==> src/rtl/config_register_bank.sv <==
// Double-buffered configuration register bank with a CONFIG/OPERATE/DRAIN mode FSM.
// Host writes land in the shadow bank; the datapath only ever sees the active bank.
module config_register_bank #(
  parameter int DATA_W   = 32,
  parameter int NUM_REGS = 4,
  parameter int ADDR_W   = $clog2(NUM_REGS),
  parameter int MODE_BIT = 0
) (
  input  logic                       clk,
  input  logic                       rst,
  input  logic                       wen,
  input  logic [ADDR_W-1:0]          addr,
  input  logic [DATA_W-1:0]          data_in,
  input  logic                       rd_en,
  output logic [DATA_W-1:0]          rdata,
  output logic                       rvalid,
  output logic [NUM_REGS*DATA_W-1:0] data_out,
  output logic                       op_mode,
  input  logic                       engine_busy,
  output logic                       cfg_err
);

  typedef enum logic [1:0] {
    ST_CONFIG  = 2'd0,
    ST_OPERATE = 2'd1,
    ST_DRAIN   = 2'd2
  } state_e;

  // One extra bit so NUM_REGS itself is representable when it is a power of two.
  localparam logic [ADDR_W:0] NUM_REGS_W = (ADDR_W + 1)'(NUM_REGS);

  state_e            state;
  state_e            state_nx;
  logic [DATA_W-1:0] shadow [NUM_REGS];
  logic [DATA_W-1:0] active [NUM_REGS];

  logic addr_ok;
  logic wr_reg0;
  logic mode_req;
  logic shadow_we;
  logic commit;
  logic active0_we;
  logic reject;

  always_comb begin
    addr_ok  = ({1'b0, addr} < NUM_REGS_W);
    wr_reg0  = wen && (addr == '0);
    mode_req = data_in[MODE_BIT];
  end

  // NOTE: every output of this block gets a default first so no path leaves a
  // signal unassigned, which would otherwise infer a latch.
  always_comb begin
    state_nx   = state;
    shadow_we  = 1'b0;
    commit     = 1'b0;
    active0_we = 1'b0;
    reject     = 1'b0;
    case (state)
      ST_CONFIG: begin
        if (wen) begin
          if (!addr_ok) begin
            reject = 1'b1;
          end else begin
            shadow_we = 1'b1;
            if (wr_reg0 && mode_req) begin
              commit   = 1'b1;
              state_nx = ST_OPERATE;
            end
          end
        end
      end
      ST_OPERATE: begin
        // Only clearing the mode bit in reg0 is legal while operating.
        if (wen) begin
          if (wr_reg0 && !mode_req) begin
            shadow_we  = 1'b1;
            active0_we = 1'b1;
            state_nx   = engine_busy ? ST_DRAIN : ST_CONFIG;
          end else begin
            reject = 1'b1;
          end
        end
      end
      ST_DRAIN: begin
        reject = wen;
        if (!engine_busy) begin
          state_nx = ST_CONFIG;
        end
      end
      default: state_nx = ST_CONFIG;
    endcase
  end

  always_ff @(posedge clk or negedge rst) begin
    if (!rst) begin
      state <= ST_CONFIG;
    end else begin
      state <= state_nx;
    end
  end

  // NOTE: both banks are reset (not left as uninitialised storage) because the
  // datapath consumes the active bank directly and must see all-zero after reset.
  always_ff @(posedge clk or negedge rst) begin
    if (!rst) begin
      for (int i = 0; i < NUM_REGS; i++) begin
        shadow[i] <= '0;
        active[i] <= '0;
      end
    end else begin
      if (shadow_we) begin
        shadow[addr] <= data_in;
      end
      if (commit) begin
        for (int i = 0; i < NUM_REGS; i++) begin
          active[i] <= (i == 0) ? data_in : shadow[i];
        end
      end
      if (active0_we) begin
        active[0] <= data_in;
      end
    end
  end

  // NOTE: non-blocking assignments make rdata sample shadow before any write at
  // the same edge takes effect, giving read-before-write for free.
  always_ff @(posedge clk or negedge rst) begin
    if (!rst) begin
      rdata   <= '0;
      rvalid  <= 1'b0;
      cfg_err <= 1'b0;
    end else begin
      rvalid  <= rd_en;
      cfg_err <= reject;
      if (rd_en) begin
        rdata <= addr_ok ? shadow[addr] : '0;
      end
    end
  end

  always_comb begin
    data_out = '0;
    for (int i = 0; i < NUM_REGS; i++) begin
      data_out[i*DATA_W +: DATA_W] = active[i];
    end
    op_mode = (state == ST_OPERATE);
  end

endmodule

==> config.mk <==
export PLATFORM = ihp-sg13g2
export DESIGN_NAME = config_register_bank
export DESIGN_NICKNAME = d
export VERILOG_FILES = /design/src/rtl/config_register_bank.sv
export SDC_FILE = /design/constraint.sdc
export NUM_CORES = 1
export LEC_CHECK = 0
export BUFFER_PORTS_ARGS = -buffer_cell sg13g2_buf_2
export CAP_MARGIN = 5
export CORE_ASPECT_RATIO = 0.8
export CORE_UTILIZATION = 51
export DETAILED_ROUTE_END_ITERATION = 10
export PLACE_DENSITY_LB_ADDON = 0.12
export SLEW_MARGIN = 10
export SYNTH_ARGS = -nofsm -noshare
export SYNTH_HDL_FRONTEND = slang
export SYNTH_SLANG_ARGS = --single-unit
==> constraint.sdc <==
create_clock -name clk -period 1 [get_ports clk]
set_input_delay 0 -clock clk [delete_from_list [all_inputs] [get_ports clk]]
set_output_delay 0 -clock clk [all_outputs]
set_load 0.005 [all_outputs]
==> ihp-sg13g2_excerpts/config.mk <==
# From ihp-sg13g2/config.mk (excerpt)
# The design's config.mk overrides what is set with ?=.
export DONT_USE_CELLS += \
sg13g2_lgcp_1 \
sg13g2_sighold \
sg13g2_slgcp_1 \
sg13g2_dfrbp_2
export IO_PLACER_V ?= Metal2
export IO_PLACER_H ?= Metal3
export MIN_ROUTING_LAYER    ?= Metal2
export MAX_ROUTING_LAYER    ?= Metal5
==> ihp-sg13g2_excerpts/tech.lef <==
# From ihp-sg13g2/lef/sg13g2_tech.lef (excerpt)
LAYER Metal1
  TYPE ROUTING ;
  DIRECTION HORIZONTAL ;
  PITCH 0.42 ;
  WIDTH 0.16 ;
END Metal1
LAYER Metal2
  TYPE ROUTING ;
  DIRECTION VERTICAL ;
  PITCH 0.48 ;
  WIDTH 0.20 ;
END Metal2
LAYER Metal3
  TYPE ROUTING ;
  DIRECTION HORIZONTAL ;
  PITCH 0.42 ;
  WIDTH 0.20 ;
END Metal3
LAYER Metal4
  TYPE ROUTING ;
  DIRECTION VERTICAL ;
  PITCH 0.48 ;
  WIDTH 0.20 ;
END Metal4
LAYER Metal5
  TYPE ROUTING ;
  DIRECTION HORIZONTAL ;
  PITCH 0.42 ;
  WIDTH 0.20 ;
END Metal5
# From ihp-sg13g2/lef/sg13g2_stdcell.lef (excerpt)
SITE CoreSite
  CLASS CORE ;
  SIZE 0.48 BY 3.78 ;
END CoreSite
==> ihp-sg13g2_excerpts/setRC.tcl <==
# From ihp-sg13g2/setRC.tcl (excerpt)
# kohm/um and pF/um, for estimates until the routed wires are extracted.
set_layer_rc -layer Metal2 -resistance 2.53519E-03 -capacitance 1.69121E-04
set_layer_rc -layer Metal3 -resistance 1.54329E-03 -capacitance 1.82832E-04
set_layer_rc -layer Metal4 -resistance 6.31424E-04 -capacitance 1.66454E-04
set_layer_rc -layer Metal5 -resistance 6.84051E-04 -capacitance 8.57431E-05
set_wire_rc -signal -resistance 2.07259E-03 -capacitance 1.73072E-04
set_wire_rc -clock -resistance 2.48603E-03 -capacitance 1.44812E-04
==> ihp-sg13g2_excerpts/cells.lib <==
/* Excerpt of the cell library that the flow read, with its values unchanged. Cells: for some kinds
   of gate, the type with the most total area after synthesis of the first run. It also covers part
   of the worst setup path after layout of the first run. Delay tables are given for some arcs of
   that path, cut to the rows and columns near its slews and loads. Other cells, attributes and
   tables are omitted. */
/* ihp-sg13g2/lib/sg13g2_stdcell_typ_1p20V_25C.lib */
library (sg13g2_stdcell_typ_1p20V_25C) {
  delay_model : table_lookup;
  capacitive_load_unit (1,pf);
  leakage_power_unit : "1pW";
  time_unit : "1ns";
  voltage_unit : "1V";
  nom_temperature : 25;
  nom_voltage : 1.2;
  operating_conditions (sg13g2_stdcell_typ_1p20V_25C) {
    process : 1;
    temperature : 25;
    voltage : 1.2;
  }
  lu_table_template (TIMING_DELAY_7x7ds1) {
    variable_1 : input_net_transition;
    variable_2 : total_output_net_capacitance;
  }
  cell (sg13g2_buf_16) {
    area : 45.36;
    pin (X) {
      direction : "output";
      function : "A";
      max_capacitance : 4.8;
      timing () {
        related_pin : "A";
        timing_sense : positive_unate;
        timing_type : combinational;
        cell_fall (TIMING_DELAY_7x7ds1) {
          index_1 ("0.0186, 0.0966, 0.174");
          index_2 ("0.001, 0.3744");
          values ( \
            "0.0631229, 0.12956", \
            "0.100157, 0.167888", \
            "0.124746, 0.194519" \
          );
        }
      }
    }
    pin (A) {
      direction : "input";
      capacitance : 0.0170499;
    }
  }
  cell (sg13g2_buf_8) {
    area : 23.5872;
    cell_leakage_power : 692.69;
    pin (X) {
      direction : "output";
      function : "A";
      max_capacitance : 2.4;
    }
    pin (A) {
      direction : "input";
      capacitance : 0.00856578;
    }
  }
  cell (sg13g2_dfrbpq_1) {
    area : 48.9888;
    cell_leakage_power : 510.516;
    pin (Q) {
      direction : "output";
      function : "IQ";
      max_capacitance : 0.3;
    }
    pin (CLK) {
      direction : "input";
      capacitance : 0.00276968;
    }
    pin (D) {
      direction : "input";
      capacitance : 0.00141962;
    }
    pin (RESET_B) {
      direction : "input";
      capacitance : 0.00508666;
    }
    ff (IQ,IQN) {
      clear : "RESET_B'";
      clocked_on : "CLK";
      next_state : "D";
    }
  }
  cell (sg13g2_dfrbpq_2) {
    area : 50.8032;
    pin (Q) {
      direction : "output";
      function : "IQ";
      max_capacitance : 0.6;
      timing () {
        related_pin : "CLK";
        timing_sense : non_unate;
        timing_type : rising_edge;
        cell_fall (TIMING_DELAY_7x7ds1) {
          index_1 ("0.0186, 0.0966");
          index_2 ("0.001, 0.0468, 0.078");
          values ( \
            "0.166796, 0.229169, 0.264228", \
            "0.204373, 0.266674, 0.301771" \
          );
        }
      }
    }
    pin (CLK) {
      direction : "input";
      capacitance : 0.00277906;
    }
    pin (D) {
      direction : "input";
      capacitance : 0.00142328;
    }
    pin (RESET_B) {
      direction : "input";
      capacitance : 0.00513072;
    }
    ff (IQ,IQN) {
      clear : "RESET_B'";
      clocked_on : "CLK";
      next_state : "D";
    }
  }
  cell (sg13g2_mux2_1) {
    area : 18.144;
    cell_leakage_power : 246.339;
    pin (X) {
      direction : "output";
      function : "(!S*A0)+(S*A1)";
      max_capacitance : 0.3;
    }
    pin (A0) {
      direction : "input";
      capacitance : 0.00278055;
    }
    pin (A1) {
      direction : "input";
      capacitance : 0.00288461;
    }
    pin (S) {
      direction : "input";
      capacitance : 0.00505031;
    }
  }
  cell (sg13g2_nand4_1) {
    area : 10.8864;
    pin (Y) {
      direction : "output";
      function : "!(A*B*C*D)";
      max_capacitance : 0.3;
      timing () {
        related_pin : "A";
        timing_sense : negative_unate;
        timing_type : combinational;
        cell_fall (TIMING_DELAY_7x7ds1) {
          index_1 ("0.0186, 0.0966");
          index_2 ("0.001, 0.0234, 0.039");
          values ( \
            "0.0571422, 0.23621, 0.358715", \
            "0.0832838, 0.269501, 0.392465" \
          );
        }
      }
    }
    pin (A) {
      direction : "input";
      capacitance : 0.00287103;
    }
    pin (B) {
      direction : "input";
      capacitance : 0.00301034;
    }
    pin (C) {
      direction : "input";
      capacitance : 0.00302907;
    }
    pin (D) {
      direction : "input";
      capacitance : 0.00299934;
    }
  }
  cell (sg13g2_nor2_1) {
    area : 7.2576;
    cell_leakage_power : 82.9235;
    pin (Y) {
      direction : "output";
      function : "!(A+B)";
      max_capacitance : 0.3;
    }
    pin (A) {
      direction : "input";
      capacitance : 0.00304068;
    }
    pin (B) {
      direction : "input";
      capacitance : 0.00291906;
    }
  }
  cell (sg13g2_nor2_2) {
    area : 10.8864;
    pin (Y) {
      direction : "output";
      function : "!(A+B)";
      max_capacitance : 0.3;
      timing () {
        related_pin : "B";
        timing_sense : negative_unate;
        timing_type : combinational;
        cell_rise (TIMING_DELAY_7x7ds1) {
          index_1 ("0.0186, 0.0966");
          index_2 ("0.001, 0.0234");
          values ( \
            "0.0310609, 0.0993172", \
            "0.0515849, 0.133242" \
          );
        }
      }
    }
    pin (A) {
      direction : "input";
      capacitance : 0.00580332;
    }
    pin (B) {
      direction : "input";
      capacitance : 0.00560432;
    }
  }
}
== Word-level counts from Yosys, hierarchy flattened ==
Index checks and enable logic that the tools add are counted.
Operators by class
  reductions and logical operators: 9
  $lt $le $gt $ge: 2
  multipliers: 0
  div/mod/pow operators: 0
  $add $sub $neg: 0
  eq/ne operators: 7
  muxes and demuxes: 26
  bitwise logic cells: 1
  shift-type cells: 0
Operator list (count)
  bitwise mux 128 bit: 1
  two-way mux 128 bit: 1
  two-way mux 32 bit: 4
  binary-select mux 32 bit (select 2 bit): 1
  demux 32 bit (select 2 bit): 1
  two-way mux 2 bit: 6
  two-way mux 1 bit: 9
  != test 2 bit, second input constant: 4
  case mux 2 bit (3 select lines): 1
  AND reduction 5 bit: 1
  logical AND 1 bit: 4
  logical NOT 2 bit: 2
  case mux 1 bit (2 select lines): 2
  greater-or-equal comparator 3 bit, second input constant: 1
  less-than comparator 3 x 1 -> 1 bit, second input constant: 1
  NOT 2 -> 3 bit: 1
  == test 2 x 1 -> 1 bit, second input constant: 1
  == test 2 bit, second input constant: 1
  != test 2 x 1 -> 1 bit, second input constant: 1
  nonzero test 2 bit: 1
  logical NOT 1 bit: 1
Word-level totals
  bits in writable memories: 0
  word-level logic and storage cells: 57
  input bits: 39
  memories kept: 0
  register bits: 292
  memory bits (read-only): 0
  bits in latches: 0
  output and inout bits: 163

== Logic depth before layout (Yosys ltp) ==
Gate-level depths: netlist of the first run.
  word-level depth: 8
  gate-level depth with buffers: 7
  depth with buffers taken out: 3

== Worst setup path before layout of the first run ==
OpenSTA, ideal clock, no wires.
  path type: register to register
  start point: register state[1]
  end point: register shadow[33] (netlist name)
  slack: -61 ps
  period minus slack after synthesis: 1061 ps
  data required time: 878 ps
  library setup time: 122 ps
  data arrival time: 939 ps
  stages on the path, launching flop included: 5
  buffers on the path: 1
  cell sequence: dfrbpq_1 nand2b_2 nor4_2 buf_8 mux2_1
On the way
  longest elaborated chain between the ends: 2
  elaborated cells on any way between the ends: 3
  those cells by class: eq/ne: 1; mux: 1; reduce/logical: 1
Ends and longest elaborated chain
  start, declared: RTL line 32  | state_e state;
  start signal, assigned: RTL line 99  | state <= state_nx;
  == test 2 x 1 -> 1 bit or logical NOT 2 bit (tied branches): RTL line 59  | case (state)
  case mux 1 bit (2 select lines) (*): RTL line 59
  end signal, assigned by index: RTL line 113  | shadow[addr] <= data_in;
  end, declared: RTL line 34  | logic [DATA_W-1:0] shadow [NUM_REGS];
Every way passes the cells marked *; elsewhere a longest branch is shown, timed or not.
A chain may end at the register's enable or synchronous reset.

== Final worst setup path of the first run ==
  start point: register state[1]
  end point: register active (netlist bit data_out[83])
On the way
  longest elaborated chain between the ends: 2
Ends and longest elaborated chain
  logical NOT 2 bit: RTL line 59
  two-way mux 1 bit: RTL line 59
  end signal, assigned by index: RTL line 117  | active[i] <= (i == 0) ? data_in : shadow[i];
  end, declared: RTL line 35  | logic [DATA_W-1:0] active [NUM_REGS];
Every way passes these cells.

== The excerpt's cells in the synthesized netlist of the first run ==
Cells by type
  dfrbpq_1: count 292, area of all instances 14304.7 um^2
  mux2_1: count 285, area of all instances 5171.0 um^2
  nor2_1: count 75, area of all instances 544.3 um^2
  buf_8: count 10, area of all instances 235.9 um^2
  buf_16: count 1, area of all instances 45.4 um^2
  nand4_1: count 3, area of all instances 32.7 um^2
  nor2_2: count 2, area of all instances 21.8 um^2
  types not in the excerpt (20): count 130, area of all instances 1513.2 um^2
  total: count 798, area of all instances 21869.0 um^2

== Cell delays on the worst setup path of the routed design of the first run ==
Extracted parasitics: loads include the wires, and delays are computed at the effective capacitance, not at the whole load.
Start of the path
  path type: register to register
  clock arrival at the launching flip-flop: 0.2988 ns
Arcs
  dfrbpq_2: pins CLK -> Q, edge in and out rise -> fall, input wire delay 0.0000 ns, slew at the input 0.0251 ns, fanout 4, load 0.0210 pF, arc delay 0.1971 ns
  nor2_2: pins B -> Y, edge in and out fall -> rise, input wire delay 0.0003 ns, slew at the input 0.0448 ns, fanout 3, load 0.0120 pF, arc delay 0.0737 ns
  nand4_1: pins A -> Y, edge in and out rise -> fall, input wire delay 0.0001 ns, slew at the input 0.0684 ns, fanout 2, load 0.0099 pF, arc delay 0.1470 ns
  buf_2: pins A -> X, edge in and out fall -> fall, input wire delay 0.0001 ns, slew at the input 0.1435 ns, fanout 3, load 0.0299 pF, arc delay 0.1519 ns
  buf_8: pins A -> X, edge in and out fall -> fall, input wire delay 0.0003 ns, slew at the input 0.0603 ns, fanout 6, load 0.0796 pF, arc delay 0.1090 ns
  buf_16: pins A -> X, edge in and out fall -> fall, input wire delay 0.0031 ns, slew at the input 0.0459 ns, fanout 8, load 0.0510 pF, arc delay 0.0848 ns
  mux2_1: pins S -> X, edge in and out fall -> rise, input wire delay 0.0011 ns, slew at the input 0.0259 ns, fanout 1, load 0.0044 pF, arc delay 0.1290 ns
End of the path
  data arrival time: 1.1963 ns
  data required time: 1.1804 ns
  slack: -0.0159 ns

==> results.md, run 1 <==
- Post-route setup slack: -0.01590 ns
- Cell Chain, Critical Path: nor2_2 > nand4_1 > buf_2 > buf_8 > buf_16 > mux2_1
- Placed Area: 0.02479 mm^2
- Nets: 1235
- Vias in the first global route: 8466
- GRT Total Usage: 9.295%
- DRT Pass-1 Iters: 4
- XOR/XNOR share of the synthesized area: 0.06637%
- Worst Path Required: roughly 1.2 ns
- Sequential area share after synthesis: between 60 and 70%
- Syn_nets: 837
- Syn Area/Cell: 27.40 um^2
- Drt wl/cell: 34.96 um
- Yosys warnings: 1
- Worst slack at placement: -0.06459 ns
- Hold Path Class: in -> async
- Tap cell instance count: 0
- Clk pin slew, worst setup/hold paths: 0.03 ns
- Net Switching: 6699 uW
- Combinational power share: 14.4%
- Total power: between 30000 and 40000 uW
- Antenna-violating nets left: 0
- Area Overhead vs Synth: 28.26%
- Fin util: 66.96%
- Mux contribution to synthesized area: between 20% and 30%
- Simple-gate share of the synthesized area: approximately 5.7%
- Relative slew slack: between 80% and 90%
- Detailed Place HPWL: 31.37 mm
- Sink Count: 292
- Synth Register Bits: between 200 and 300
- RSZ-0062 raised after global routing: true
- Final std cells w/o fill: 1198
- Row count: 48
- Lkg Pwr: 1.133 uW
- Overall via count from detail_route: 7262
- Die Y: 220.2 um
- First-pass GRT wire length: 63.42 mm
- Crit path DAT: ~1.2 ns
- Min cycle time layout: ~1.0 ns
- Post-synthesis compound-gate area fraction: 0.2904%
- Grt total ovfl: 0
- CTS root buffer: buf_8
- Bufs and invs on worst path: 3
- Gate Count Post-Synth: 798
- Largest family of logic cells by synthesized area: multiplexers
- Internal power: 30890 uW
- Slew Limit Fails: 0
- Antenna cells: 0
- Max-cap violations: 0
- Ports: about 200
- Final setup viols: 34
- CTS buffer count: 46
- Crit path kind: reg -> reg
- Synth cell types: 27
- Fillcell total: 1788
- Largest net degree at the start of global routing: 9
- Sequential share of power: slightly below 60%
- Largest delay contributor family on the critical path: buffers and inverters
- Post-Syn Area: 0.02187 mm^2
- Cell area power density: 1340 mW/mm^2
- Worst-Margin Slew: 0.3343 ns
- Max-fanout violation count: 0
- Worst setup EP type: register
- FMAX: 984.3 MHz
- Die width: 266.5 um
- Clock power frac: about a quarter
- Via-to-Cell Ratio: 6.062
- Fraction of layout cells with a size suffix above 1: 30.88%
- Cells after DPL: 1100
- Design Area, Final: 0.02805 mm^2
- Sw Share: ~18%
- Port-buffer cells: 201
- Core box area: about 0.042 mm^2
- Final hold vios: 0
- Starting Density: 52.20%
- Crit path largest cell delay: 0.20 ns
- Clock skew: 0.004081 ns
- Die ar.: 0.05869 mm^2
- Slowest CP cell: dfrbpq_2
- Failing checks: negative setup slack
- TritonCTS clock tree: built
- Status: finished with violations
- Crit Path Max Fanout: 8
- CP Launch Type: register
- DRT Wirelength: about 42 mm
- Residual DRC: 0
- Peak VDD IR: 13390 uV
- Initial antenna violation count: 0
- Routability cong.: ~0.53
- H-Tree Depth: 3
- DR iter-0 viols: 235
- Clock Latency Late Sink: around 0.30 ns
- Period utilization: 101.6%
- Clock Tree Buf Depth: 3
## kinds of logic (layout without fill, tap and decap cells)
group | count (synthesis) | after routing
and+or+nand+nor | 144 | 144
muxes | 294 | 294
buffers and inverters | 60 | 460
xor gates and xnor gates | 1 | 1
AOI/OAI and AO/OA | 7 | 7
DFF | 292 | 292
## cell usage after synthesis, drive strengths merged
cell | number | area [um^2]
a21oi | 3 | 27.22
buf | 55 | 731.2
dfrbpq | 292 | 14300
inv | 5 | 29.03
mux2 | 287 | 5211
mux4 | 7 | 266.7
nand2 | 3 | 21.77
nand2b | 1 | 14.52
nand3 | 4 | 36.29
nand3b | 1 | 12.70
nand4 | 3 | 32.66
nor2 | 77 | 566.1
nor2b | 2 | 18.14
nor3 | 25 | 226.8
nor4 | 26 | 293.9
o21ai | 4 | 36.29
or2 | 1 | 9.072
or4 | 1 | 16.33
xor2 | 1 | 14.52
## placed cells by master (no fill, tap or decap), drive strengths merged
cell,netlist,routed
nand4,3,3
a21oi,3,3
nor4,26,26
nor2,77,77
nor2b,2,2
inv,5,6
nand3,4,4
o21ai,4,4
nand3b,1,1
buf,55,418
mux4,7,7
nor3,25,25
xor2,1,1
nand2,3,3
or2,1,1
or4,1,1
nand2b,1,1
mux2,287,287
dlygate4sd3,0,36
dfrbpq,292,292
## path summary, 6_finish.rpt
kind,start,to,slack [ns],cells past startpoint
setup / recovery,state[1],data_out[83],-0.02,6
hold / removal,rst,shadow[9],0.11,2
setup reg to reg,state[1],data_out[83],-0.02,6
hold reg to reg,data_out[22],data_out[22],0.31,1
max in group asynchronous,rst,shadow[65],0.57,3
min in group clk,addr[1],rdata[13],0.11,3
## per-stage QoR
step | hold WS, ns | TNS [ns]
6_report | 0.1088 | -0.1888
5_1_grt | 0.08344 | -7.257
4_1_cts | 0.08031 | -0.5739
3_5_place_dp | 0.1824 | -2.361
3_3_place_gp | 0.1981 | -0.8883
2_1_floorplan | 0.03223 | -1.278
## layer usage
metal	wire (um)	global-route usage [%]	part of all wire (%)
Metal5	0	0	0
Metal4	122	0	0.29
Metal3	19550	15.89	47
Metal2	22210	21.92	53
## registers in the layout, summed over array words and instances, names as in the netlist
register	count
cfg_err	1
data_out	128
state	2
rvalid	1
shadow	128
rdata	32
## power groups by stage
stage          clock network [uW]  registers, uW  logic (uW)
2_1_floorplan                   0          22000        2540
3_3_place_gp                    0          22500        5260
3_5_place_dp                    0          22500        5360
4_1_cts                      9860          22400        5480
5_1_grt                     10300          22800        5930
6_report                     9790          22400        5420
## area by class of cell
cell class              count  area (um^2)  share of cell area [%]
flip-flops and latches    292        14310                   51.01
multi-input cells         446         6804                   24.26
inverters                   5        29.03                  0.1035
clock inverters             1        10.89                 0.03881
clock buffers              49         2027                   7.226
repair buffers            405         4870                   17.36
## what timing repair did
action                                  4_1_cts  5_1_grt
endpoints found under the setup margin      113      214
hold buffers                                 36        0
gates resized for setup                      17       34
endpoints found under the hold margin       160        0
pin swaps                                     4        2
setup buffers                                 5        8
Power figures use the tool's default switching activity.
==> run 2, diff against run 1 <==
--- a/config.mk
+++ b/config.mk
@@ -11,6 +11,7 @@
 export CORE_UTILIZATION = 51
 export DETAILED_ROUTE_END_ITERATION = 10
 export PLACE_DENSITY_LB_ADDON = 0.12
+export SETUP_SLACK_MARGIN = 0.4
 export SLEW_MARGIN = 10
 export SYNTH_ARGS = -nofsm -noshare
 export SYNTH_HDL_FRONTEND = slang
==> run 2 against run 1 <==
The run still ends with negative setup slack unresolved. Largest cell class unchanged. Clock skew up 0.0012 ns. Via count is 9.6% higher. Non-clock buffer count grew 158. Maximum frequency is 3.5% lower. Setup slack worse by 0.037 ns. Core utilization increased by 7.0 points. Worst hold slack worse by 0.060 ns. Highest routed layer unchanged. Wire length increased by 7.6%. Largest power group unchanged. Sequential power is essentially flat.
==> results.md, run 2 (same netlist as run 1, synthesis figures left out) <==
- Status: finished with violations
- Failing checks: negative setup slack
- Die ar.: 0.05869 mm^2 (unchanged)
- Worst Path Required: 1.18 ns (about the same)
- DRT Pass-1 Iters: 4 (unchanged)
- Final setup viols: 155 (+360%)
- Die width: 266.5 um (unchanged)
- Area Overhead vs Synth: 41.70%
- Worst-Margin Slew: 0.3242 ns (-0.01016 ns)
- Grt total ovfl: 0 (unchanged)
- Hold path startpoint: rd_en
- Lkg Pwr: 1.021 uW (-9.9%)
- Antenna cells: 0 (unchanged)
- Crit path kind: reg -> reg
- Row count: 48 (unchanged)
- Origin of the worst setup path: state[1]
- Crit path DAT: 1.24 ns (+0.04 ns)
- Reg2reg setup slack: -0.05 ns (-0.04 ns)
- Max-cap violations: 0 (unchanged)
- Fraction of layout cells with a size suffix above 1: 43.29% (+12 points)
- Overall via count from detail_route: 7958 (+9.6%)
- Detailed Place HPWL: 31.47 mm (+0.31%)
- Nets: 1393 (+13%)
- Cell area power density: 1281 mW/mm^2 (-4.4%)
- DR WL Metal4: 181 um (+48%)
- Routed length on Metal3: 20.81 mm (+6.4%)
- Clk pin slew, worst setup/hold paths: 0.03 ns (about the same)
- Routability cong.: 0.5358 (+0.83%)
- Tap cell instance count: 0 (unchanged)
- Drt wl/cell: 33.23 um (-4.9%)
- DRT Wirelength: 45.06 mm (+7.6%)
- Reg2reg path depth: 7 (+1)
- Residual DRC: 0 (unchanged)
- Worst setup EP type: register
- Clock Tree Buf Depth: 3 (unchanged)
- Core box area: 0.04189 mm^2 (unchanged)
- WL Metal2: 24.07 mm (+8.4%)
- Most frequent cells in the layout: 285 x mux2_1, 220 x buf_2, 217 x buf_1, 164 x dfrbpq_2, 128 x dfrbpq_1
- First-pass GRT wire length: 65.94 mm (+4.0%)
- FMAX: 949.6 MHz (-3.5%)
- Worst slack at placement: -0.08009 ns (-0.01550 ns)
- Slew Limit Fails: 0 (unchanged)
- Crit Path Max Fanout: 7 (-1)
- CTS root buffer: buf_8
- DR iter-0 viols: 294 (+25%)
- CTS buffer count: 46 (unchanged)
- Relative slew slack: 87.07% (+0.41 points)
- Peak VDD IR: 17140 uV (+28%)
- Total power: 39710 uW (+5.6%)
- CP Launch Type: register
- Largest net degree at the start of global routing: 9 (unchanged)
- Commonest non-fill, non-tap cell in the layout: mux2_1
- Worst r2r src: state[1]
- Post-route setup slack: -0.05313 ns (-0.03723 ns)
- GRT Total Usage: 9.709% (+0.41 points)
- Clock skew: 0.005320 ns (+0.001239 ns)
- TritonCTS clock tree: built
- Hold path cells: 2
- Clock Latency Late Sink: 0.30 ns (about the same)
- RSZ-0062 raised after global routing: true
- Antenna-violating nets left: 0 (unchanged)
- Via-to-Cell Ratio: 5.869 (-3.2%)
- H-Tree Depth: 3 (unchanged)
- Worst reg2reg path endpoint: shadow[1]
- Initial antenna violation count: 0 (unchanged)
- Die Y: 220.2 um (unchanged)
- Sink Count: 292 (unchanged)
- Port-buffer cells: 201 (unchanged)
- Final hold vios: 0 (unchanged)
- Period utilization: 105.3% (+3.7 points)
- Max-fanout violation count: 0 (unchanged)
- Vias in the first global route: 8691 (+2.7%)
- Min cycle time layout: 1.053 ns (+0.03723 ns)
- Hold Path Class: in -> reg
- Starting Density: 52.20% (unchanged)
- Ports: 202 (unchanged)
- Hold path endpoint: rvalid
-- run 2: cell count changes in the layout (fill, tap and decap cells not counted), moves of 25 or more --
cell	previous run	this run
buf_1	59	217
buf_16	52	83
buf_2	245	220
dfrbpq_1	290	128
dfrbpq_2	2	164
nor2_1	75	44
nor2_2	2	33
-- run 2: worst max-delay path by stage --
| stage | endpoint | slack [ns] | cells past startpoint |
|---|---|---|---|
| after floorplan | shadow[60] | -0.04 | 4 |
| after global placement | data_out[33] | -0.05 | 5 |
| after detailed placement | data_out[76] | -0.08 | 5 |
| after CTS | shadow[80] | -0.008 | 6 |
| after global routing | shadow[11] | -0.12 | 7 |
| final | shadow[1] | -0.05 | 7 |
-- run 2: layout make-up --
cell class | count | area, um^2
multi-input cells | 446 | 7118
repair buffers | 563 | 7196
flip-flops and latches | 292 | 14600
fillers | 1553 | 10900
inverters | 5 | 34.47
clock buffers | 49 | 2027
clock inverters | 1 | 10.89
-- run 2: per-stage QoR --
| step | utilization, % | hold WS, ns | instances | setup TNS, ns | area [um^2] |
|---|---|---|---|---|---|
| floorplan | - | 0.03223 | 798 | -1.614 | 22550 |
| global placement | 59.27 | 0.1752 | 1097 | -3.602 | 24830 |
| detailed placement | 59.31 | 0.1781 | 1099 | -7.001 | 24840 |
| CTS | 70.73 | 0.01113 | 1261 | -0.03812 | 29630 |
| global route | 73.97 | 0.02396 | 1356 | -13.09 | 30990 |
| finish | 73.97 | 0.04887 | 1356 | -2.623 | 30990 |
-- run 2: metal layers --
metal	part of all wire [%]	track usage (%)	vias up
Metal1	-	-	4203
Metal2	53	23.01	3698
Metal3	46	16.52	57
Metal4	0.40	0	0
Metal5	0	0	-
-- run 2: timing repair --
item / CTS / global route
gates resized for setup: 221 / 106
hold endpoints to repair: 159 / 0
hold buffers: 34 / 0
pin swaps: 19 / 10
setup endpoints to repair: 375 / 453
setup buffers: 78 / 95
-- run 2: report_power, final --
| group | internal [uW] | switching [uW] | total (uW) |
|---|---|---|---|
| Sequential | 21300 | 1470 | 22700 |
| Clock | 6460 | 3330 | 9790 |
| Combinational | 4740 | 2450 | 7190 |
-- run 2: critical path, cell delays in order, from the launching register on --
cell,delay (ns)
dfrbpq_2,0.20
nor2_2,0.07
buf_2,0.09
nand4_1,0.11
buf_2,0.13
buf_8,0.11
buf_16,0.09
mux2_1,0.13
==> run 3, diff against run 2 <==
--- a/config.mk
+++ b/config.mk
@@ -7,7 +7,8 @@
 export LEC_CHECK = 0
 export BUFFER_PORTS_ARGS = -buffer_cell sg13g2_buf_2
 export CAP_MARGIN = 5
-export CORE_ASPECT_RATIO = 0.8
+export CORE_ASPECT_RATIO = 0.7
+export CORE_MARGIN = 20
 export CORE_UTILIZATION = 51
 export DETAILED_ROUTE_END_ITERATION = 10
 export PLACE_DENSITY_LB_ADDON = 0.12
==> run 3 against run 2 <==
The run still ends with negative setup slack unresolved. Maximum frequency is 7.9% lower. Non-clock buffer count is 20 higher. Wire length grew 2.5%. Design area up 1.6%. Worst hold slack better by 0.056 ns. Count of clock-buffer cells in the layout is the same. First-iteration DRC count fell by 0.34%. Via count grew 0.73%. Power up 1.2%. Critical path type unchanged.
==> results.md, run 3 (same netlist as run 1, synthesis figures left out) <==
- RSZ-0062 raised after global routing: true
- Initial antenna violation count: 0 (unchanged)
- DRT Wirelength: 46.20 mm (+2.5%)
- Relative slew slack: 88.92% (+1.8 points)
- Crit path kind: reg -> reg
- Design Area, Final: 0.03149 mm^2 (+1.6%)
- Drt wl/cell: 33.57 um (+1.0%)
- Status: finished with violations
- Clock Latency Late Sink: 0.30 ns (about the same)
- CTS buffer count: 46 (unchanged)
- Crit Path Max Fanout: 7 (unchanged)
- Nets: 1413 (+1.4%)
- Crit path DAT: 1.32 ns (+0.08 ns)
- Most frequent cells in the layout: 285 x mux2_1, 220 x buf_2, 220 x buf_1, 175 x dfrbpq_2, 117 x dfrbpq_1
- Sink Count: 292 (unchanged)
- Starting Density: 52.01% (-0.20 points)
- Clk pin slew, worst setup/hold paths: 0.03 ns (about the same)
- Die Y: 213.3 um (-3.2%)
- Antenna-violating nets left: 0 (unchanged)
- Lkg Pwr: 1.005 uW (-1.5%)
- Clock skew: 0.008690 ns (+0.003370 ns)
- Area Overhead vs Synth: 43.99%
- Worst-Margin Slew: 0.2778 ns (-0.04634 ns)
- Final setup viols: 253 (+63%)
- H-Tree Depth: 3 (unchanged)
- Worst slack at placement: -0.09544 ns (-0.01535 ns)
- Reg2reg path depth: 7 (unchanged)
- Antenna cells: 0 (unchanged)
- Fin Hold WS: 0.1053 ns (+0.05643 ns)
- Min cycle time layout: 1.143 ns (+0.08984 ns)
- Clock Tree Buf Depth: 3 (unchanged)
- Ports: 202 (unchanged)
- Worst reg2reg path endpoint: data_out[111]
- Post-route setup slack: -0.1430 ns (-0.08984 ns)
- DR iter-0 viols: 293 (-0.34%)
- Fin util: 74.89% (+0.91 points)
- TritonCTS clock tree: built
- Slew Limit Fails: 0 (unchanged)
- Failing checks: negative setup slack
- Hold Path Class: in -> async
- Die ar.: 0.06131 mm^2 (+4.5%)
- FMAX: 874.9 MHz (-7.9%)
- Core box area: 0.04205 mm^2 (+0.38%)
- Max-fanout violation count: 0 (unchanged)
- Max-cap violations: 0 (unchanged)
- Overall via count from detail_route: 8016 (+0.73%)
- Peak VDD IR: 19450 uV (+13%)
- Vias in the first global route: 8638 (-0.61%)
- Detailed Place HPWL: 32.25 mm (+2.5%)
- Grt total ovfl: 0 (unchanged)
- Tap cell instance count: 0 (unchanged)
- Placed Area: 0.02494 mm^2 (+0.40%)
- Cell area power density: 1276 mW/mm^2 (-0.46%)
- Via-to-Cell Ratio: 5.826 (-0.74%)
- First-pass GRT wire length: 66.03 mm (+0.14%)
- Period utilization: 114.3% (+9.0 points)
- CP Launch Type: register
- Origin of the worst setup path: state[0]
- Largest net degree at the start of global routing: 9 (unchanged)
- Routability cong.: 0.5388 (+0.56%)
- Worst setup EP type: register
- GRT Total Usage: 9.392% (-0.32 points)
- Row count: 45 (-6.3%)
- Die width: 287.5 um (+7.9%)
- Fraction of layout cells with a size suffix above 1: 46.51% (+3.2 points)
- CTS root buffer: buf_8
- Port-buffer cells: 201 (unchanged)
- Final hold vios: 0 (unchanged)
- Worst r2r src: state[0]
- Reg2reg setup slack: -0.14 ns (-0.09 ns)
- Commonest non-fill, non-tap cell in the layout: mux2_1
- Worst Path Required: 1.18 ns (about the same)
- Residual DRC: 0 (unchanged)
- DRT Pass-1 Iters: 4 (unchanged)
-- run 3: power breakdown --
group	total [uW]	internal [uW]	switching (uW)
Sequential	22800	21300	1510
Clock	9810	6460	3350
Combinational	7560	5030	2520
Total	40200	32800	7380
-- run 3: worst max-delay path by stage --
stage,to,cells after the start
2_1_floorplan,shadow[60],4
3_3_place_gp,shadow[63],5
3_5_place_dp,shadow[63],5
4_1_cts,shadow[63],6
5_1_grt,data_out[114],7
6_report,data_out[111],7
-- run 3: repair_timing --
item                                   4_1_cts  5_1_grt
pin swaps                                   20       19
resized for setup                          213      161
hold buffers                                33        1
setup buffers                               73      122
endpoints found under the hold margin      159        5
cloned                                       0        0
setup endpoints to repair                  358      454
-- run 3: final cells by class --
class                           instances  area [um^2]
Sequential cell                       292        14620
Multi-Input combinational cell        446         7281
Timing Repair Buffer                  583         7517
Clock buffer                           49         2027
Inverter                                5        30.84
Clock inverter                          1        10.89
Fill cell                            1548        10560
-- run 3: layer usage --
metal   vias up  share of wire, %  global-route usage, %  wire length [um]
Metal2     3684                54                  22.09             24960
Metal3       79                45                  16.05             20750
Metal1     4253                 -                      -                 -
Metal5        -                 0                      0                 0
Metal4        0               1.1                      0               487
-- run 3: stage by stage --
| step | instances | power (uW) | TNS [ns] |
|---|---|---|---|
| finish | 1376 | 40160 | -18.42 |
| floorplan | 798 | 24710 | -1.614 |
| global placement | 1097 | 27900 | -3.039 |
| global route | 1376 | 41580 | -30.94 |
| detailed placement | 1097 | 27980 | -7.991 |
| CTS | 1253 | 38610 | -1.381 |
-- run 3: worst max-delay path: stages (launching register included) --
cell      delay [ns]
dfrbpq_2        0.20
buf_1           0.08
nor2_2          0.08
nand4_1         0.17
buf_4           0.16
buf_16          0.11
buf_16          0.08
mux2_1          0.13
